===== src/rtl/tetris_key_decoder.sv =====
// PS/2 scan-code set 2 parser that turns make codes into 3-bit game events,
// queued in a small first-word-fall-through FIFO drained by the game logic.
module tetris_key_decoder #(
    parameter int FIFO_DEPTH     = 8,
    parameter int TIMEOUT_CYCLES = 250000
) (
    input  logic       clk_i,
    input  logic       rst_n_i,
    input  logic [7:0] ps2_key_data_i,
    input  logic       ps2_key_data_en_i,
    input  logic       user_event_rd_req_i,
    output logic [2:0] user_event_o,
    output logic       user_event_ready_o,
    output logic       overflow_o
);
    localparam int AW = $clog2(FIFO_DEPTH);
    localparam int TW = $clog2(TIMEOUT_CYCLES + 1);
    localparam logic [TW-1:0] TMO_LAST = TW'(TIMEOUT_CYCLES - 1);
    localparam logic [TW-1:0] TMO_ONE  = TW'(1);
    localparam logic [AW:0]   PTR_ONE  = (AW+1)'(1);

    typedef enum logic [2:0] {S_IDLE, S_EXT, S_BRK, S_EXT_BRK, S_SKIP} state_t;

    state_t        state_q;
    logic [TW-1:0] tmo_q;
    logic [2:0]    skip_q;

    logic          evt_push_d;
    logic [2:0]    evt_code_d;

    logic [AW:0]   wptr_q, rptr_q;
    logic [2:0]    mem_q [FIFO_DEPTH];
    logic          overflow_q;
    logic          empty, full, pop, wr;

    // Only complete make codes produce an event; breaks and prefixes never do.
    always_comb begin
        evt_push_d = 1'b0;
        evt_code_d = 3'd0;
        if (ps2_key_data_en_i) begin
            case (state_q)
                S_IDLE: begin
                    case (ps2_key_data_i)
                        8'h29:   begin evt_push_d = 1'b1; evt_code_d = 3'd4; end
                        8'h4D:   begin evt_push_d = 1'b1; evt_code_d = 3'd5; end
                        8'h5A:   begin evt_push_d = 1'b1; evt_code_d = 3'd6; end
                        default: ;
                    endcase
                end
                S_EXT: begin
                    case (ps2_key_data_i)
                        8'h6B:   begin evt_push_d = 1'b1; evt_code_d = 3'd0; end
                        8'h74:   begin evt_push_d = 1'b1; evt_code_d = 3'd1; end
                        8'h72:   begin evt_push_d = 1'b1; evt_code_d = 3'd2; end
                        8'h75:   begin evt_push_d = 1'b1; evt_code_d = 3'd3; end
                        default: ;
                    endcase
                end
                default: ;
            endcase
        end
    end

    always_ff @(posedge clk_i or negedge rst_n_i) begin
        if (!rst_n_i) begin
            state_q <= S_IDLE;
            tmo_q   <= '0;
            skip_q  <= '0;
        end else if (ps2_key_data_en_i) begin
            tmo_q <= '0;
            case (state_q)
                S_IDLE: begin
                    case (ps2_key_data_i)
                        8'hE0:   state_q <= S_EXT;
                        8'hF0:   state_q <= S_BRK;
                        8'hE1:   begin state_q <= S_SKIP; skip_q <= 3'd7; end
                        default: state_q <= S_IDLE;
                    endcase
                end
                S_EXT:   state_q <= (ps2_key_data_i == 8'hF0) ? S_EXT_BRK : S_IDLE;
                S_SKIP: begin
                    if (skip_q <= 3'd1) begin
                        state_q <= S_IDLE;
                        skip_q  <= '0;
                    end else begin
                        skip_q <= skip_q - 3'd1;
                    end
                end
                default: state_q <= S_IDLE;
            endcase
        end else if (state_q != S_IDLE) begin
            // Saturating idle timer abandons a stale prefix.
            if (tmo_q == TMO_LAST) begin
                state_q <= S_IDLE;
                skip_q  <= '0;
            end else begin
                tmo_q <= tmo_q + TMO_ONE;
            end
        end
    end

    assign empty = (wptr_q == rptr_q);
    assign full  = (wptr_q[AW] != rptr_q[AW]) && (wptr_q[AW-1:0] == rptr_q[AW-1:0]);
    assign pop   = user_event_rd_req_i && !empty;
    // A concurrent pop frees the head slot, so a push on full still fits.
    assign wr    = evt_push_d && (!full || pop);

    always_ff @(posedge clk_i or negedge rst_n_i) begin
        if (!rst_n_i) begin
            wptr_q     <= '0;
            rptr_q     <= '0;
            overflow_q <= 1'b0;
        end else begin
            if (wr)  wptr_q <= wptr_q + PTR_ONE;
            if (pop) rptr_q <= rptr_q + PTR_ONE;
            overflow_q <= evt_push_d && full && !pop;
        end
    end

    always_ff @(posedge clk_i) begin
        if (wr) mem_q[wptr_q[AW-1:0]] <= evt_code_d;
    end

    assign user_event_ready_o = !empty;
    assign user_event_o       = empty ? 3'd0 : mem_q[rptr_q[AW-1:0]];
    assign overflow_o         = overflow_q;

endmodule


===== config.mk =====
export PLATFORM = ihp-sg13g2
export DESIGN_NAME = tetris_key_decoder
export DESIGN_NICKNAME = d
export VERILOG_FILES = /design/src/rtl/tetris_key_decoder.sv
export SDC_FILE = /design/constraint.sdc
export NUM_CORES = 1
export LEC_CHECK = 0
export ABC_AREA = 1
export CORE_ASPECT_RATIO = 0.9
export CORE_UTILIZATION = 36
export DETAILED_ROUTE_END_ITERATION = 10
export DONT_BUFFER_PORTS = 1
export GPL_TIMING_DRIVEN = 0
export MAX_ROUTING_LAYER = Metal4
export SLEW_MARGIN = 40
export SYNTH_ARGS = -nofsm -noshare
export SYNTH_HDL_FRONTEND = slang
export SYNTH_SLANG_ARGS = --single-unit

===== constraint.sdc =====
create_clock -name clk_i -period 1.7 [get_ports clk_i]
set_clock_uncertainty 0.1 [all_clocks]
set_input_delay 0.17 -clock clk_i [delete_from_list [all_inputs] [get_ports clk_i]]
set_output_delay 0.17 -clock clk_i [all_outputs]
set_load 0.02 [all_outputs]

* Yosys cells after proc, flatten, opt, wreduce, memory -nomap -nowiden
Memory sizes are Yosys's and may differ from the RTL's.
Index checks and enable logic that the tools add are counted.
** Operators by class
- Eq/ne operators :: 20
- Mux-type cells :: 25
- Reduce and logical (&&, ||, !) cells :: 18
- Order comparisons :: 1
- Add/sub/neg operators :: 4
** Operator list (count)
- 2-to-1 mux 18 bit :: 3
- equality test 8 x 7 -> 1 bit, second input constant :: 6
- 2-to-1 mux 3 bit :: 9
- case mux 3 bit (3 select lines) :: 3
- equality test 8 bit, second input constant :: 3
- adder 18 x 1 -> 18 bit, second input constant :: 1
- equality test 18 bit, second input constant :: 1
- case mux 3 bit (2 select lines) :: 2
- adder 4 x 1 -> 4 bit, second input constant :: 2
- equality test 8 x 6 -> 1 bit, second input constant :: 1
- case mux 2 bit (3 select lines) :: 1
- logical AND 1 bit :: 5
- 2-to-1 mux 1 bit :: 5
- equality test 4 bit :: 1
- AND reduction 4 bit :: 1
- nonzero test 2 bit :: 2
- OR reduction 4 bit :: 1
- equality test 3 x 1 -> 1 bit, second input constant :: 1
- equality test 3 bit :: 1
- equality test 3 bit, second input constant :: 1
- <= comparator 3 x 1 -> 1 bit, second input constant :: 1
- zero test 1 bit :: 3
- zero test 3 bit :: 1
- inequality test 3 x 1 -> 1 bit, second input constant :: 1
- other kinds (12) :: 12
** Storage, ports and cells
- Output and inout bits :: 5
- RAM bits :: 24
- Memories kept :: 1
- Register bits after elaboration :: 33
** Memories
- mem_q :: depth 8, width 3, read ports 1, clocked after memory_dff 0, wr ports 1, RTL line 32 : logic [2:0] mem_q [FIFO_DEPTH];

* Depth between registers and ports, before layout
Gate-level depths: netlist (run 1).
- Depth in word-level cells :: 8
- Depth in mapped cells :: 12
- Depth with buffers taken out :: 12

* Worst setup path after synthesis (run 1)
No wires, ideal clock.
- Path type :: flip-flop to flip-flop
- Start :: register wptr_q[0]
- End :: register rptr_q[3]
- Library setup time :: 0.122 ns
- Data required time :: 1.478 ns
- Path buffers :: 0
- Data arrival time :: 1.051 ns
- Stages on the path, launching flop included :: 10
- Slack :: 0.427 ns
- Cells stage by stage :: dfrbpq_1 > xor2_1 > nor2_1 > nand2_1 > nor2_1 > inv_1 > nand2_1 > nor3_1 > nand2_1 > xnor2_1
** Between the ends
- Cells in the longest elaborated chain, start to end :: 3
** Ends and longest elaborated chain
- start: declaration :: RTL line 31 : logic [AW:0] wptr_q, rptr_q;
- start signal: assignment :: RTL line 114 : if (wr) wptr_q <= wptr_q + PTR_ONE;
- equality test 4 bit :: RTL line 102 : assign empty = (wptr_q == rptr_q);
- zero test 1 bit
- named net user_event_ready_o :: RTL line 13 : output logic user_event_ready_o,
- logical AND 1 bit :: RTL line 104 : assign pop = user_event_rd_req_i && !empty;
- end signal: assignment :: RTL line 115 : if (pop) rptr_q <= rptr_q + PTR_ONE;
- end: declaration :: RTL line 31
The timed path passes the listed nets, and every way through them passes these cells.
A chain may end at the register's enable or synchronous reset.

* Worst setup path after layout (run 1)
- Start :: register rptr_q[1]
- End :: output port user_event_o[1]
** Between the ends
- Cells in the longest elaborated chain, start to end :: 2
- Elaborated cells between the ends (all ways) :: 3
** Ends and longest elaborated chain
- memory read (8 x 3 bit) or equality test 4 bit (tied branches)
- 2-to-1 mux 3 bit * :: RTL line 125 : assign user_event_o = empty ? 3'd0 : mem_q[rptr_q[AW-1:0]];
- end: declaration :: RTL line 12 : output logic [2:0] user_event_o,
Every way passes the cells marked *; elsewhere a longest branch is shown, timed or not.

==> results.py, run 1 <==
metrics = {
    "worst_setup_path": {
        "arrival_ns": 1.32,
        "endpoint_kind": "output pin",
        "start_kind": "register",
        "reg2reg_slack_ns": 0.17,
        "worstPathMaxFanout": 8,
        "cp.required_ns": 1.43,
        "critPathKind": "reg -> out",
    },
    "grt": {
        "grt_pass1_wl_mm": 15.9,
        "grt_max_degree": 34,
        "grt_usage_pct": 7.49,
        "antenna_found_initial": 0,
        "grt-ovfl-total": 0,
        "grt_pass1_vias": 2665,
    },
    "cells_and_area": {
        "syn2layout_area_growth_pct": 15.1,
        "nets": 480,
        "finish.utilization_pct": 42.7,
        "drive_above_1_share_pct": 11.4,
        "antennaDiodeCount": 0,
    },
    "power": {
        "switching_share_pct": 20.8,
        "switchingPower_mw": 0.744,
        "p_leak_nw": 583,
        "powerDensity_nw_per_um2": 537,
        "combPwrFrac_pct": 13.8,
        "vdd_drop_max_mv": 4.43,
        "pwr-share-seq_pct": 54.9,
        "p_clk_share_pct": 31.3,
        "p_int_mw": 2.83,
        "finalPower_mw": 3.57,
    },
    "timing": {
        "setup_viol": 0,
        "slew_headroom_pct": 88.8,
        "fmax_mhz": 629,
        "fin_crit_sh_pct": 93.5,
        "finalMaxSlewViolations": 0,
        "rsz0062_at_grt": "true",
        "drv_fanout": 1,
        "period_needed_ns": 1.59,
        "fin_hold_ws_ns": 0.0125,
        "finalHoldViolations": 0,
        "worst_slew_pin_slew_ns": 0.281,
    },
    "place": {
        "port_buffers": 0,
        "gp_congestion": 0.606,
        "hpwl_mm": 7.26,
    },
    "clock_tree": {
        "cts_inserted_buffers": 17,
        "clk_pin_slew_ns": 0.03,
        "cts_buffer_depth": 2,
        "root_buffer": "buf_4",
        "clock-sinks": 57,
        "cts_tree": "built",
        "htree_num_levels": 4,
        "clock_latency_ns": 0.33,
    },
    "routing": {
        "routed_via_density": 5.68,
        "drtIter0Drc": 131,
        "wl_per_cell_um": 20.6,
        "drt_first_pass_iters": 4,
        "final_antenna_net_count": 0,
        "vias": 2689,
        "drc": 0,
        "wl_mm": 9.72,
    },
    "synthesis": {
        "syn_inst": 405,
        "yosysTopAreaCellShare_pct": 48.3,
        "ys_types": 29,
        "yosys-top-cells-area": "dfrbpq_1 48%, nand2_1 11%, o21ai_1 5.8%",
        "synth-seq-cells": 57,
        "ys.flop_type": "dfrbpq_1",
        "synth_area_um2": 5780,
        "synth.largest_area_cell": "dfrbpq_1",
        "synthTopCellsByCount": "89 x nand2_1, 57 x dfrbpq_1, 45 x inv_1",
        "synth-seq-area-share_pct": 48.3,
        "yosys.cell_count.top_type": "nand2_1",
        "avgSynthCellArea_um2": 14.3,
        "ys_warn_count": 1,
    },
    "floorplan": {
        "dieArea_um2": 26200,
        "die_w_um": 169,
        "tapCellCount": 0,
        "io_pins": 17,
        "core_area_um2": 15600,
        "num_rows": 31,
        "die_h_um": 155,
        "floorplan.initialDensity_pct": 37.1,
    },
    "worst_hold_path": {
        "hp-class": "in -> reg",
    },
    "status": {
        "violations": "max-fanout violations",
        "outcome": "finished with violations",
    },
    "job": {
        "max_cap_viol_count": 0,
    },
}
area by class of cell:
class,instances,area [um^2]
fill,974,8930
sequential,57,2790
multi-input combinational,293,2670
clock buffer,17,392
inverter,49,274
timing repair buffer,21,234
tie,24,174
buffer,5,72.6
clock inverter,7,38.1
per-stage QoR:
| step | worst slack [ns] | TNS (ns) | area, um^2 | std cells |
|---|---|---|---|---|
| after CTS | 0.00389 | 0 | 6580 | 466 |
| after global routing | -0.00618 | -0.0114 | 6650 | 473 |
| after floorplan | 0.427 | 0 | 5950 | 428 |
| after global placement | 0.226 | 0 | 5950 | 428 |
| final | 0.110 | 0 | 6650 | 473 |
| after detailed placement | -0.0509 | -0.230 | 5990 | 434 |
what timing repair did:
action	CTS	global route
resized for setup	4	7
setup endpoints to repair	3	22
setup buffers	0	2
pin swaps	0	3
endpoints found under the hold margin	42	0
hold buffers	8	0
routing by layer:
metal | track usage, % | share of wire [%] | wire length [um] | vias to the layer above
Metal5 | - | 0 | 0 | -
Metal4 | 0 | 0.83 | 81 | 0
Metal3 | 8.56 | 45 | 4410 | 26
Metal2 | 13.6 | 54 | 5230 | 1193
Metal1 | - | - | - | 1470
cells in the final DEF, fill, tap and decap left out, drive strengths merged, types with 15 or more instances in the layout:
cell	instances
inv	56
a21oi	15
o21ai	37
nand3	19
buf	35
nor2	47
tiehi	24
nand2	101
dfrbpq	57
nor3	23
cell families (layout without fill, tap and decap cells):
family / count (synthesis) / after routing / synth area share (%)
muxes: 6 / 6 / 1.88
DFF: 57 / 57 / 48.3
xor gates and xnor gates: 10 / 10 / 2.51
and+or+nand+nor: 216 / 216 / 30.9
other: 1 / 24 / 0.126
AOI/OAI and AO/OA: 61 / 61 / 10.3
buffers and inverters: 54 / 99 / 5.96
worst max-delay path, stage by stage, from the launching register on:
cell      delay, ns
dfrbpq_1       0.21
inv_1          0.06
buf_1          0.18
nor2_2         0.14
a21o_1         0.14
a221oi_1       0.05
nor3_2         0.20
final timing paths:
check | from | endpoint | cells past startpoint
worst max-delay path | rptr_q[1]$_DFFE_PN0P_ | user_event_o[1] | 6
worst min-delay path | ps2_key_data_en_i | mem_q[4][0]$_DFFE_PP_ | 4
worst max register to register | state_q[2]$_DFFE_PN0P_ | mem_q[5][1]$_DFFE_PP_ | 10
worst min register to register | rptr_q[3]$_DFFE_PN0P_ | rptr_q[3]$_DFFE_PN0P_ | 1
max in group asynchronous | rst_n_i | state_q[0]$_DFFE_PN0P_ | 4
min in group asynchronous | rst_n_i | tmo_q[13]$_DFFE_PN0P_ | 2
registers in the layout (all words and copies together), names as in the netlist:
register	count
mem_q	24
overflow_o	1
rptr_q	4
skip_q	3
state_q	3
tmo_q	18
wptr_q	4
power by group through the flow:
stage / sequential (mW) / combinational (mW) / clock, mW
3_5_place_dp: 1.98 / 0.436 / 0
4_1_cts: 1.96 / 0.472 / 1.13
3_3_place_gp: 1.98 / 0.415 / 0
6_report: 1.96 / 0.494 / 1.12
2_1_floorplan: 1.96 / 0.345 / 0
5_1_grt: 1.97 / 0.546 / 1.21
No activity file was read; power rests on OpenSTA's default activity.
==> run 2: changes to the inputs <==
--- a/config.mk
+++ b/config.mk
@@ -11,6 +11,7 @@
 export DETAILED_ROUTE_END_ITERATION = 10
 export DONT_BUFFER_PORTS = 1
 export GPL_TIMING_DRIVEN = 0
+export HOLD_SLACK_MARGIN = 0.12
 export MAX_ROUTING_LAYER = Metal4
 export SLEW_MARGIN = 40
 export SYNTH_ARGS = -nofsm -noshare
==> results.py, run 2 (synthesis results as in run 1) <==
metrics = {
    "cells_and_area": {
        "layout_commonest_cell": "nand2_1",
        "ff_latch_area_um2": 2790,
        "fill_cells": 962,
        "final_cell_mix": "89 x nand2_1, 56 x dfrbpq_1, 52 x inv_1",
        "multi_input_area_um2": 2680,
        "largest_reg_flops": 24,
        "fin_cells": 483,
        "drive_above_1_share_pct": 11.6,
        "finish.utilization_pct": 43.9,
        "nets": 490,
        "antennaDiodeCount": 0,
        "syn2layout_area_growth_pct": 18.4,
    },
    "power": {
        "powerDensity_nw_per_um2": 524,
        "p_leak_nw": 575,
        "p_clk_share_pct": 31.1,
        "switchingPower_mw": 0.746,
        "switching_share_pct": 20.8,
        "vdd_drop_max_mv": 7.70,
        "pwr-share-seq_pct": 54.7,
        "finalPower_mw": 3.59,
        "combPwrFrac_pct": 14.1,
        "p_int_mw": 2.84,
    },
    "clock_tree": {
        "root_buffer": "buf_4",
        "clock-sinks": 57,
        "htree_num_levels": 4,
        "cts_setup_buffers": 0,
        "cts_tree": "built",
        "clock_latency_ns": 0.33,
        "cts_buffer_depth": 2,
        "cts_inserted_buffers": 17,
        "clk_pin_slew_ns": 0.03,
    },
    "status": {
        "outcome": "finished with violations",
        "violations": "max-fanout violations",
    },
    "routing": {
        "wl_mm": 9.75,
        "final_antenna_net_count": 0,
        "drt_first_pass_iters": 4,
        "drtIter0Drc": 131,
        "wl_metal4_um": 128,
        "vias": 2705,
        "wl_per_cell_um": 20.2,
        "metal2Wirelength_mm": 5.26,
        "drc": 0,
        "wl_metal3_mm": 4.36,
        "routed_via_density": 5.60,
    },
    "floorplan": {
        "floorplan.initialDensity_pct": 37.1,
        "core_area_um2": 15600,
        "tapCellCount": 0,
        "io_pins": 17,
        "die_w_um": 169,
        "num_rows": 31,
        "dieArea_um2": 26200,
        "die_h_um": 155,
    },
    "place": {
        "post-place-ws_ns": -0.0509,
        "port_buffers": 0,
        "dp_cells": 434,
        "hpwl_mm": 7.26,
        "gp_congestion": 0.606,
    },
    "worst_hold_path": {
        "holdPathEnd": "overflow_o$_DFF_PN0_",
        "min_path_cells": 5,
        "min_from": "ps2_key_data_i[6]",
        "hp-class": "in -> reg",
    },
    "worst_setup_path": {
        "ff2ff_path_depth": 9,
        "worst_r2r_startpoint": "state_q[2]$_DFFE_PN0P_",
        "r2r_end": "overflow_o$_DFF_PN0_",
        "endpoint_kind": "register",
        "arrival_ns": 1.74,
        "cp.required_ns": 1.82,
        "critPathLaunch": "ps2_key_data_i[7]",
        "critPathKind": "in -> reg",
        "reg2reg_slack_ns": 0.15,
        "start_kind": "primary input",
        "worstPathMaxFanout": 3,
    },
    "grt": {
        "grt_usage_pct": 7.53,
        "antenna_found_initial": 0,
        "grt-ovfl-total": 0,
        "grt_pass1_vias": 2709,
        "grt_pass1_wl_mm": 16.0,
        "grt_max_degree": 34,
    },
    "timing": {
        "fmax_mhz": 618,
        "fin_crit_sh_pct": 95.3,
        "period_needed_ns": 1.62,
        "finalHoldViolations": 0,
        "rsz0062_at_grt": "true",
        "setup_viol": 0,
        "worst_slew_pin_slew_ns": 0.287,
        "slew_headroom_pct": 88.6,
        "finalMaxSlewViolations": 0,
        "drv_fanout": 1,
        "fin_ws_ns": 0.0807,
    },
    "job": {
        "max_cap_viol_count": 0,
    },
}
## run 2: changes by cell type in the layout (fill, tap and decap cells not counted), sizes merged
cell         change
buf              -2
dlygate4sd3     +12
## run 2: layout make-up
cell class,count,area share (%)
buffer,5,1.06
tie,24,2.55
clock inverter,7,0.557
timing repair buffer,31,6.07
multi-input combinational,293,39.2
clock buffer,17,5.73
sequential,57,40.8
inverter,49,4.00
## run 2: power groups by stage
stage	sequential (mW)	clock (mW)	combinational, mW
2_1_floorplan	1.96	0	0.345
3_3_place_gp	1.98	0	0.415
3_5_place_dp	1.98	0	0.436
4_1_cts	1.96	1.13	0.485
5_1_grt	1.97	1.21	0.560
6_report	1.96	1.12	0.507
## run 2: how the worst max path moves through the flow
stage	end	slack, ns	cells past startpoint
final	state_q[0]$_DFFE_PN0P_	0.08	9
after global routing	user_event_o[0]	-0.006	7
after CTS	user_event_ready_o	0.004	6
after detailed placement	mem_q[5][1]$_DFFE_PP_	-0.05	11
after global placement	rptr_q[3]$_DFFE_PN0P_	0.23	9
after floorplan	rptr_q[3]$_DFFE_PN0P_	0.43	9
## run 2: worst max-delay path, stage by stage
cell	delay, ns
dlygate4sd3_1	0.38
nand2_1	0.05
dlygate4sd3_1	0.39
nor2_1	0.09
dlygate4sd3_1	0.39
nand3_1	0.07
o21ai_1	0.05
and2_1	0.09
a21o_1	0.06
## run 2: repair_timing
| item | 4_1_cts | 5_1_grt |
|---|---|---|
| setup endpoints to repair | 3 | 20 |
| resized for setup | 4 | 9 |
| hold buffers | 20 | 0 |
| hold endpoints to repair | 54 | 0 |
| pin swaps | 0 | 3 |
## run 2: layer usage
layer	up-vias	GRT usage (%)	part of all wire, %
Metal1	1489	-	-
Metal2	1179	13.7	54
Metal3	37	8.53	45
Metal4	0	0	1.3
Metal5	-	-	0
## run 2: through the flow
step	area [um^2]	hold slack, ns	TNS (ns)
final	6840	0.122	0
after global routing	6840	0.145	-0.0114
after CTS	6770	0.121	0
after detailed placement	5990	0.179	-0.230
after global placement	5950	0.179	0
after floorplan	5950	0.164	0
==> run 3: changes to the inputs <==
--- a/config.mk
+++ b/config.mk
@@ -10,9 +10,10 @@
 export CORE_UTILIZATION = 36
 export DETAILED_ROUTE_END_ITERATION = 10
 export DONT_BUFFER_PORTS = 1
-export GPL_TIMING_DRIVEN = 0
+export GPL_TIMING_DRIVEN = 1
 export HOLD_SLACK_MARGIN = 0.12
 export MAX_ROUTING_LAYER = Metal4
+export PLACE_DENSITY = 0.5
 export SLEW_MARGIN = 40
 export SYNTH_ARGS = -nofsm -noshare
 export SYNTH_HDL_FRONTEND = slang
==> results.py, run 3 (synthesis results as in run 1) <==
metrics = {
    "cells_and_area": {
        "layout_commonest_cell": "nand2_1",
        "syn2layout_area_growth_pct": 17.0,
        "largest_reg_flops": 24,
        "fill_cells": 1009,
        "drive_above_1_share_pct": 10.1,
        "antennaDiodeCount": 0,
        "final_cell_mix": "89 x nand2_1, 56 x dfrbpq_1, 51 x inv_1",
        "nets": 491,
    },
    "floorplan": {
        "dieArea_um2": 26200,
        "floorplan.initialDensity_pct": 37.1,
        "die_w_um": 169,
        "die_h_um": 155,
        "io_pins": 17,
        "num_rows": 31,
        "tapCellCount": 0,
        "core_area_um2": 15600,
    },
    "place": {
        "gp_congestion": 0.598,
        "hpwl_mm": 7.38,
        "port_buffers": 0,
    },
    "worst_setup_path": {
        "r2r_end": "overflow_o$_DFF_PN0_",
        "worst_r2r_startpoint": "state_q[2]$_DFFE_PN0P_",
        "critPathKind": "in -> reg",
        "worst-path-buf-inv": 4,
        "ff2ff_path_depth": 9,
        "slowest_delay_ns": 0.39,
        "worstPathMaxFanout": 4,
        "cpMaxStageDelayCell": "dlygate4sd3_1",
        "endpoint_kind": "register",
        "critPathLaunch": "ps2_key_data_i[4]",
        "cp_cell_sequence": "dlygate4sd3_1 > inv_2 > nand3_1 > dlygate4sd3_1 > nor3_1 > dlygate4sd3_1 > a21oi_1 > nand3_1 > and2_1",
        "crit_top_cell": "dlygate4sd3_1",
        "path_depth": 9,
        "reg2reg_slack_ns": 0.16,
        "cp.required_ns": 1.82,
        "crit_family": "buffers and inverters",
        "arrival_ns": 1.72,
        "endpoint": "overflow_o$_DFF_PN0_",
        "start_kind": "primary input",
    },
    "power": {
        "finalPower_mw": 3.59,
        "powerDensity_nw_per_um2": 530,
        "vdd_drop_max_mv": 4.03,
        "p_leak_nw": 570,
    },
    "clock_tree": {
        "root_buffer": "buf_4",
        "clock_latency_ns": 0.33,
        "clock-sinks": 57,
        "cts_inserted_buffers": 17,
        "clk_pin_slew_ns": 0.03,
        "cts_tree": "built",
        "htree_num_levels": 4,
        "cts_buffer_depth": 2,
    },
    "timing": {
        "finalMaxSlewViolations": 0,
        "tns_ns": 0,
        "finalHoldViolations": 0,
        "drv_fanout": 1,
        "rsz0062_at_grt": "false",
        "fin_crit_sh_pct": 94.1,
        "slew_headroom_pct": 86.4,
        "fmax_mhz": 625,
        "period_needed_ns": 1.60,
        "setup_viol": 0,
        "worst_slew_pin_slew_ns": 0.340,
    },
    "routing": {
        "vias": 2750,
        "wl_mm": 10.3,
        "final_antenna_net_count": 0,
        "routed_via_density": 5.68,
        "wl_per_cell_um": 21.4,
        "drt_first_pass_iters": 4,
        "drtIter0Drc": 183,
        "drc": 0,
    },
    "status": {
        "violations": "max-fanout violations",
        "outcome": "finished with violations",
    },
    "grt": {
        "grt_max_degree": 34,
        "grt_usage_pct": 7.91,
        "grt_pass1_wl_mm": 16.5,
        "grt_pass1_vias": 2823,
        "antenna_found_initial": 0,
        "grt-ovfl-total": 0,
    },
    "job": {
        "max_cap_viol_count": 0,
    },
    "worst_hold_path": {
        "hp-class": "in -> reg",
    },
}
## run 3: cell types whose count changed in the layout (fill, tap and decap cells not counted), moves of 2 or more
cell / delta
dlygate4sd3_1: -2
buf_8: -2
nor3_1: +4
nor2_2: -2
nor3_2: -4
buf_1: +5
nor2_1: +2
## run 3: final cells by class
type                       count  area (um^2)  area share (%)
clock buffer                  17          392            5.79
clock inverter                 7         38.1           0.563
inverter                      49          276            4.08
multi-input combinational    293         2650            39.1
sequential                    57         2790            41.3
tie                           24          174            2.57
timing repair buffer          37          445            6.57
## run 3: how the worst min path moves through the flow
stage          slack, ns                     to                  start  depth (start not counted)
2_1_floorplan       0.16  mem_q[2][0]$_DFFE_PP_  mem_q[2][0]$_DFFE_PP_                          2
3_3_place_gp        0.14   tmo_q[5]$_DFFE_PN0P_      ps2_key_data_en_i                          1
3_5_place_dp        0.14   tmo_q[3]$_DFFE_PN0P_      ps2_key_data_en_i                          1
4_1_cts             0.13  mem_q[7][0]$_DFFE_PP_      ps2_key_data_i[2]                          6
5_1_grt             0.14  mem_q[7][0]$_DFFE_PP_      ps2_key_data_i[2]                          6
6_report            0.12  mem_q[7][0]$_DFFE_PP_      ps2_key_data_i[2]                          6
## run 3: tightest hold or removal path: stages
cell and delay (ns):
nand2_1 0.03, nor2_1 0.03, nand2_1 0.04, nor2_2 0.04, nor2_2 0.12, o21ai_1 0.09
## run 3: per-stage QoR
| step | setup WS (ns) | hold WS (ns) | util, % | std cells | cell area, um^2 |
|---|---|---|---|---|---|
| floorplan | 0.427 | 0.164 | - | 428 | 5950 |
| global placement | 0.213 | 0.136 | 38.2 | 434 | 5960 |
| detailed placement | 0.249 | 0.135 | 38.2 | 434 | 5960 |
| CTS | 0.0351 | 0.133 | 42.9 | 476 | 6680 |
| global route | 0.0277 | 0.139 | 43.4 | 484 | 6770 |
| finish | 0.100 | 0.125 | 43.4 | 484 | 6770 |
## run 3: what timing repair did
action | CTS | global route
pin swaps | 0 | 1
setup endpoints to repair | 3 | 29
setup buffers | 0 | 2
gates resized for setup | 1 | 7
hold buffers | 18 | 0
endpoints found under the hold margin | 60 | 0
## run 3: metal layers
layer | vias to the layer above | routed length (um) | global-route usage, %
Metal2 | 1229 | 4890 | 13.0
Metal5 | - | 0 | -
Metal1 | 1491 | - | -
Metal3 | 30 | 5310 | 10.1
Metal4 | 0 | 147 | 0
## run 3: report_power, final
part | switching [mW] | internal [mW] | total, mW
Combinational | 0.275 | 0.199 | 0.474
Clock | 0.415 | 0.720 | 1.14
Sequential | 0.0674 | 1.91 | 1.98
Total | 0.757 | 2.83 | 3.59
